[config.mk]
export PLATFORM = ihp-sg13g2
export DESIGN_NAME = uart_tx_arbiter
export DESIGN_NICKNAME = d
export VERILOG_FILES = /design/src/rtl/uart_arb_pkg.sv /design/src/rtl/uart_rr_picker.sv /design/src/rtl/uart_tx_arbiter.sv
export SDC_FILE = /design/constraint.sdc
export NUM_CORES = 1
export LEC_CHECK = 0
export BUFFER_PORTS_ARGS = -buffer_cell sg13g2_buf_4
export CORE_MARGIN = 20
export CORE_UTILIZATION = 50
export DETAILED_ROUTE_END_ITERATION = 8
export GPL_TIMING_DRIVEN = 0
export PLACE_DENSITY = 0.82
export SETUP_SLACK_MARGIN = 0.3
export SLEW_MARGIN = 15
export SYNTH_ARGS = -nofsm -noshare
export SYNTH_HDL_FRONTEND = slang
export SYNTH_SLANG_ARGS = --single-unit
[constraint.sdc]
create_clock -name Clk -period 1.5 [get_ports Clk]
set_clock_uncertainty 0.2 [all_clocks]
set_input_delay 0.3 -clock Clk [delete_from_list [all_inputs] [get_ports Clk]]
set_output_delay 0.3 -clock Clk [all_outputs]
set_load 0.005 [all_outputs]
[src/rtl/uart_arb_pkg.sv]
// Shared types and sizing for the UART transmit arbiter slice.
package uart_arb_pkg;

   typedef enum logic [1:0] {
      IDLE  = 2'd0,
      START = 2'd1,
      BUSY  = 2'd2
   } arb_state_t;

   localparam int NUM_REQ_MIN = 2;
   localparam int NUM_REQ_MAX = 8;
   localparam int PTR_W       = $clog2(NUM_REQ_MAX);
   localparam int PTR_SLOTS   = 1 << PTR_W;

endpackage

[src/rtl/uart_rr_picker.sv]
// Rotate-priority encoder: first asserted Req searching Ptr+1, Ptr+2, ... modulo NUM_REQ.
module uart_rr_picker
   import uart_arb_pkg::*;
#(
   parameter int NUM_REQ = 4
)(
   input  logic [NUM_REQ-1:0] Req,
   input  logic [PTR_W-1:0]   Ptr,
   output logic [PTR_W-1:0]   Win,
   output logic               Valid
);

   logic [NUM_REQ-1:0] above_ptr;
   logic [NUM_REQ-1:0] req_above;
   logic [NUM_REQ-1:0] sel;
   logic [NUM_REQ-1:0] lowest;
   logic [NUM_REQ-1:0] idx_bit [PTR_W];

   for (genvar i = 0; i < NUM_REQ; i++) begin : g_req
      assign above_ptr[i] = (Ptr < PTR_W'(i));
      for (genvar b = 0; b < PTR_W; b++) begin : g_bit
         assign idx_bit[b][i] = (((i >> b) & 1) == 1);
      end
   end

   // Requests above Ptr win first; otherwise the search wraps to the lowest index.
   assign req_above = Req & above_ptr;
   assign sel       = (|req_above) ? req_above : Req;
   // Two's-complement trick isolates the lowest set bit.
   assign lowest    = sel & (~sel + NUM_REQ'(1));

   for (genvar b = 0; b < PTR_W; b++) begin : g_win
      assign Win[b] = |(lowest & idx_bit[b]);
   end

   assign Valid = |Req;

endmodule

[src/rtl/uart_tx_arbiter.sv]
// Round-robin sharing of one UART transmitter among NUM_REQ clients.
// Optional start timeout enabled by defining UART_ARB_TIMEOUT_EN.
module uart_tx_arbiter
   import uart_arb_pkg::*;
#(
   parameter int NUM_REQ       = 4,
   parameter int DATA_BITS     = 8,
   parameter int START_TIMEOUT = 64
)(
   input  logic                         Clk,
   input  logic                         Rst,
   input  logic [NUM_REQ-1:0]           Req,
   input  logic [NUM_REQ*DATA_BITS-1:0] Req_Data,
   output logic [NUM_REQ-1:0]           Ack,
   output logic [NUM_REQ-1:0]           Grant,
   output logic [DATA_BITS-1:0]         Tx_Data,
   output logic                         Transmit_Start,
   input  logic                         Tx_Busy,
   input  logic                         BIST_Busy,
   output logic                         Arb_Busy,
   output logic                         Timeout_Err
);

   if (NUM_REQ < NUM_REQ_MIN || NUM_REQ > NUM_REQ_MAX) begin : g_bad_num_req
      $error("uart_tx_arbiter: NUM_REQ must be within 2..8");
   end
   if (START_TIMEOUT < 1) begin : g_bad_timeout
      $error("uart_tx_arbiter: START_TIMEOUT must be at least 1");
   end

   arb_state_t           state;
   logic [PTR_W-1:0]     ptr;
   logic [PTR_W-1:0]     win_q;
   logic [PTR_W-1:0]     pick_win;
   logic                 pick_valid;
   logic [DATA_BITS-1:0] lane_data [PTR_SLOTS];

   // Padding unused slots keeps the payload mux indexable by the full pointer width.
   for (genvar i = 0; i < PTR_SLOTS; i++) begin : g_lane
      if (i < NUM_REQ) begin : g_used
         assign lane_data[i] = Req_Data[i*DATA_BITS +: DATA_BITS];
      end else begin : g_pad
         assign lane_data[i] = '0;
      end
   end

   uart_rr_picker #(
      .NUM_REQ (NUM_REQ)
   ) u_picker (
      .Req   (Req),
      .Ptr   (ptr),
      .Win   (pick_win),
      .Valid (pick_valid)
   );

`ifdef UART_ARB_TIMEOUT_EN
   localparam int CNT_W = $clog2(START_TIMEOUT + 1);
   logic [CNT_W-1:0] start_cnt;
`else
   assign Timeout_Err = 1'b0;
`endif

   // NOTE: sequential state uses non-blocking assignments so every register
   // samples pre-edge values regardless of statement order.
   always_ff @(posedge Clk or posedge Rst) begin
      if (Rst) begin
         state          <= IDLE;
         ptr            <= PTR_W'(NUM_REQ - 1);
         win_q          <= '0;
         Grant          <= '0;
         Ack            <= '0;
         Tx_Data        <= '0;
         Transmit_Start <= 1'b0;
         Arb_Busy       <= 1'b0;
`ifdef UART_ARB_TIMEOUT_EN
         start_cnt      <= '0;
         Timeout_Err    <= 1'b0;
`endif
      end else begin
         // NOTE: pulse outputs default low here so every path leaves them defined.
         Ack <= '0;
`ifdef UART_ARB_TIMEOUT_EN
         Timeout_Err <= 1'b0;
`endif
         case (state)
            IDLE: begin
               if (pick_valid && !Tx_Busy && !BIST_Busy) begin
                  state          <= START;
                  Grant          <= NUM_REQ'(1) << pick_win;
                  win_q          <= pick_win;
                  Tx_Data        <= lane_data[pick_win];
                  Transmit_Start <= 1'b1;
                  Arb_Busy       <= 1'b1;
`ifdef UART_ARB_TIMEOUT_EN
                  start_cnt      <= '0;
`endif
               end
            end
            START: begin
               if (Tx_Busy) begin
                  state          <= BUSY;
                  Ack            <= Grant;
                  Transmit_Start <= 1'b0;
                  ptr            <= win_q;
               end
`ifdef UART_ARB_TIMEOUT_EN
               // Abandon the start; the requester stays pending behind the others.
               else if (start_cnt == CNT_W'(START_TIMEOUT - 1)) begin
                  state          <= IDLE;
                  Grant          <= '0;
                  Transmit_Start <= 1'b0;
                  Timeout_Err    <= 1'b1;
                  Arb_Busy       <= 1'b0;
                  ptr            <= win_q;
               end else begin
                  start_cnt <= start_cnt + CNT_W'(1);
               end
`endif
            end
            BUSY: begin
               if (!Tx_Busy) begin
                  state    <= IDLE;
                  Grant    <= '0;
                  Arb_Busy <= 1'b0;
               end
            end
            default: state <= IDLE;
         endcase
      end
   end

endmodule

==> impl_metrics.json <==
{
  "status": "finished with violations",
  "violations": "setup timing",
  "slew_viol_final": 0,
  "ys_types": 24,
  "tritoncts": "built",
  "final.setup.tns_ps": -1110,
  "synth_top_cell_area_share_pct": 48.3,
  "cts_root_buf": "buf_4",
  "row_count": 17,
  "finalHoldWorstSlack_ps": 75.1,
  "numPortBuffers": 57,
  "clkTransAtPathRegs_ps": 50,
  "drive_gt1_share_pct": 38.8,
  "power.density_mw_per_mm2": 704,
  "reg2reg_from": "ptr[0]",
  "hold_path.class": "input port to register",
  "pre_cts_ws_ps": -635,
  "synth-seq-cells": 24,
  "synth_area_leader_cell": "dfrbpq_1",
  "final_cell_area_mm2": 0.00408,
  "r2r_cells": 10,
  "hold_end": "state[1]",
  "final.min_clock_period_ps": 1680,
  "clock_sinks": 24,
  "synth_ff_type": "dfrbpq_1",
  "path_class": "register to register",
  "synth_most_common_cell": "nand2_1",
  "route.metal4.wl_um": 1130,
  "fin_nets": 284,
  "clk_latency_ps": 200,
  "synth_area_leaders": "dfrbpq_1 (48%), mux2_1 (13%), nand2_1 (7.5%), a22oi_1 (4.9%), o21ai_1 (4.5%)",
  "first_pass_iters": 4,
  "wl_metal2_um": 3960,
  "worstMarginPinSlew_ps": 277,
  "relSlewSlack_pct": 89.0,
  "crit_required_ps": 1370,
  "period_share_pct": 112,
  "num_io_pins": 59,
  "drv_fanout": 0,
  "vdd_drop_max_v": 0.0127,
  "wl_metal3_um": 3210,
  "antenna_found_initial": 0,
  "fmax_mhz": 594,
  "num_antenna_cells": 0,
  "timing.reg2reg.setup_slack_ps": -180,
  "cts_hold_buffers": 0,
  "vias": 1596,
  "drc": 0,
  "tap_cells": 0,
  "clock_path_buffers": 2,
  "fp.dieH_um": 110,
  "holdPathStages": 2,
  "die-area_mm2": 0.0120,
  "crit_path_start_kind": "register",
  "grt_setup_unrepaired": "true",
  "hp-start": "Tx_Busy",
  "vias_per_cell": 6.60,
  "numCtsBuffers": 5,
  "synth_cells": 143,
  "synth.net_count": 183,
  "drv_cap": 0,
  "ys_warn_count": 1,
  "hold_viol_final": 0,
  "grt-ovfl-total": 0,
  "track_usage_pct": 8.78,
  "r2r_end": "Tx_Data[5]",
  "setup_viol": 10,
  "place_area_mm2": 0.00338,
  "cp_max_fo": 8,
  "wl_per_cell_um": 34.4,
  "worstPathArrival_ps": 1550,
  "dieWidth_um": 110,
  "dr.first_iter.drc_count": 169,
  "end_kind": "register",
  "ys_seq_area_share_pct": 48.3,
  "fin_ws_ps": -183,
  "syn_to_final_growth_pct": 67.6,
  "grt_start_max_net_pins": 9,
  "p_leak_nw": 80.0,
  "synth_area_mm2": 0.00243,
  "drt_wl_total_um": 8320,
  "place.detailed.hpwl_um": 4920,
  "synth.cells.most_frequent": "nand2_1 (25), dfrbpq_1 (24), mux2_1 (17), o21ai_1 (12), a22oi_1 (11)",
  "place.gp.congestion": 0.552,
  "grt_first_pass_wirelength_um": 11500,
  "htreeDepth": 2,
  "fp.coreArea_mm2": 0.00447,
  "synth.avg_cell_area_um2": 17.0,
  "ant_nets": 0,
  "start_util_pct": 54.4,
  "first_global_vias": 1535
}
layer usage:
layer | up-vias | global-route usage (%) | share of wire (%)
Metal5 | - | 0.0599 | 0.35
Metal2 | 727 | 23.0 | 48
Metal3 | 145 | 12.6 | 39
Metal1 | 716 | - | -
Metal4 | 8 | 0.987 | 14
cell families after synthesis:
logic type / Yosys count / synth area share [%]
and+or+nand+nor: 52 / 17.5
DFF: 24 / 48.3
muxes: 17 / 12.7
xor gates and xnor gates: 1 / 0.597
other: 1 / 0.298
buffers and inverters: 15 / 6.34
AOI/OAI and AO/OA: 33 / 14.2
layout by cell type, fill, tap and decap left out:
cell and n:
buf_8 7, dfrbpq_1 23, or2_1 1, or4_1 1, a21oi_2 3, a21oi_1 1, nor2_1 5, nor3_1 2
tielo 1, inv_2 2, nor2_2 5, dfrbpq_2 1, nor2b_2 1, mux2_1 17, buf_4 60, buf_1 28
inv_1 4, buf_16 10, buf_2 3, nor2b_1 2, a22oi_1 11, a21o_1 3, nor4_2 1, o21ai_1 12
and2_1 9, nand2_2 1, nand2_1 24, a221oi_1 3, xor2_1 1
worst max-delay path, cell delays in order, from the launching register on:
cell and delay (ps):
dfrbpq_1 190, buf_8 80, buf_16 70, buf_1 70, buf_8 80, and2_1 70, a221oi_1 270, buf_1 180
nor2_2 110, a22oi_1 140, nand2_1 80
how the worst max path moves through the flow:
stage	cells after the start	from	to
after global routing	10	ptr[0]	Tx_Data[5]
after floorplan	8	Req[1]	Tx_Data[3]
after CTS	11	ptr[0]	Tx_Data[5]
final	10	ptr[0]	Tx_Data[5]
after global placement	7	Req[1]	Tx_Data[5]
after detailed placement	11	ptr[0]	Tx_Data[5]
area by class of cell:
type                    instances  area, um^2
clock buffers                   5        72.6
fillers                       108         394
repair buffers                 94        1450
flip-flops and latches         24        1180
multi-input cells             103        1140
plain buffers                   9         200
inverters                       6        36.3
tie cells                       1        7.26
registers in the layout (all words and copies together), names as in the netlist:
register	count
Transmit_Start	1
ptr	2
Ack	4
Grant	4
state	2
win_q	2
Tx_Data	8
Arb_Busy	1
where the power goes:
group | internal [mW] | switching [mW] | total, mW
clock network | 0.123 | 0.136 | 0.259
registers | 1.18 | 0.118 | 1.30
logic | 0.827 | 0.488 | 1.31
total | 2.13 | 0.742 | 2.87
metrics by stage:
stage | total power, mW | std cells | utilization, %
3_5_place_dp | 2.20 | 211 | 75.7
6_report | 2.87 | 242 | 91.2
5_1_grt | 3.00 | 242 | 91.2
2_1_floorplan | 1.78 | 143 | -
3_3_place_gp | 2.13 | 200 | 73.9
4_1_cts | 2.72 | 237 | 88.5
what timing repair did:
action                                  4_1_cts  5_1_grt
pin swaps                                    11       16
setup buffers                                21        5
endpoints found under the setup margin       14       15
endpoints found under the hold margin         0        0
gates resized for setup                      37       11
No activity file was read; power rests on OpenSTA's default activity.
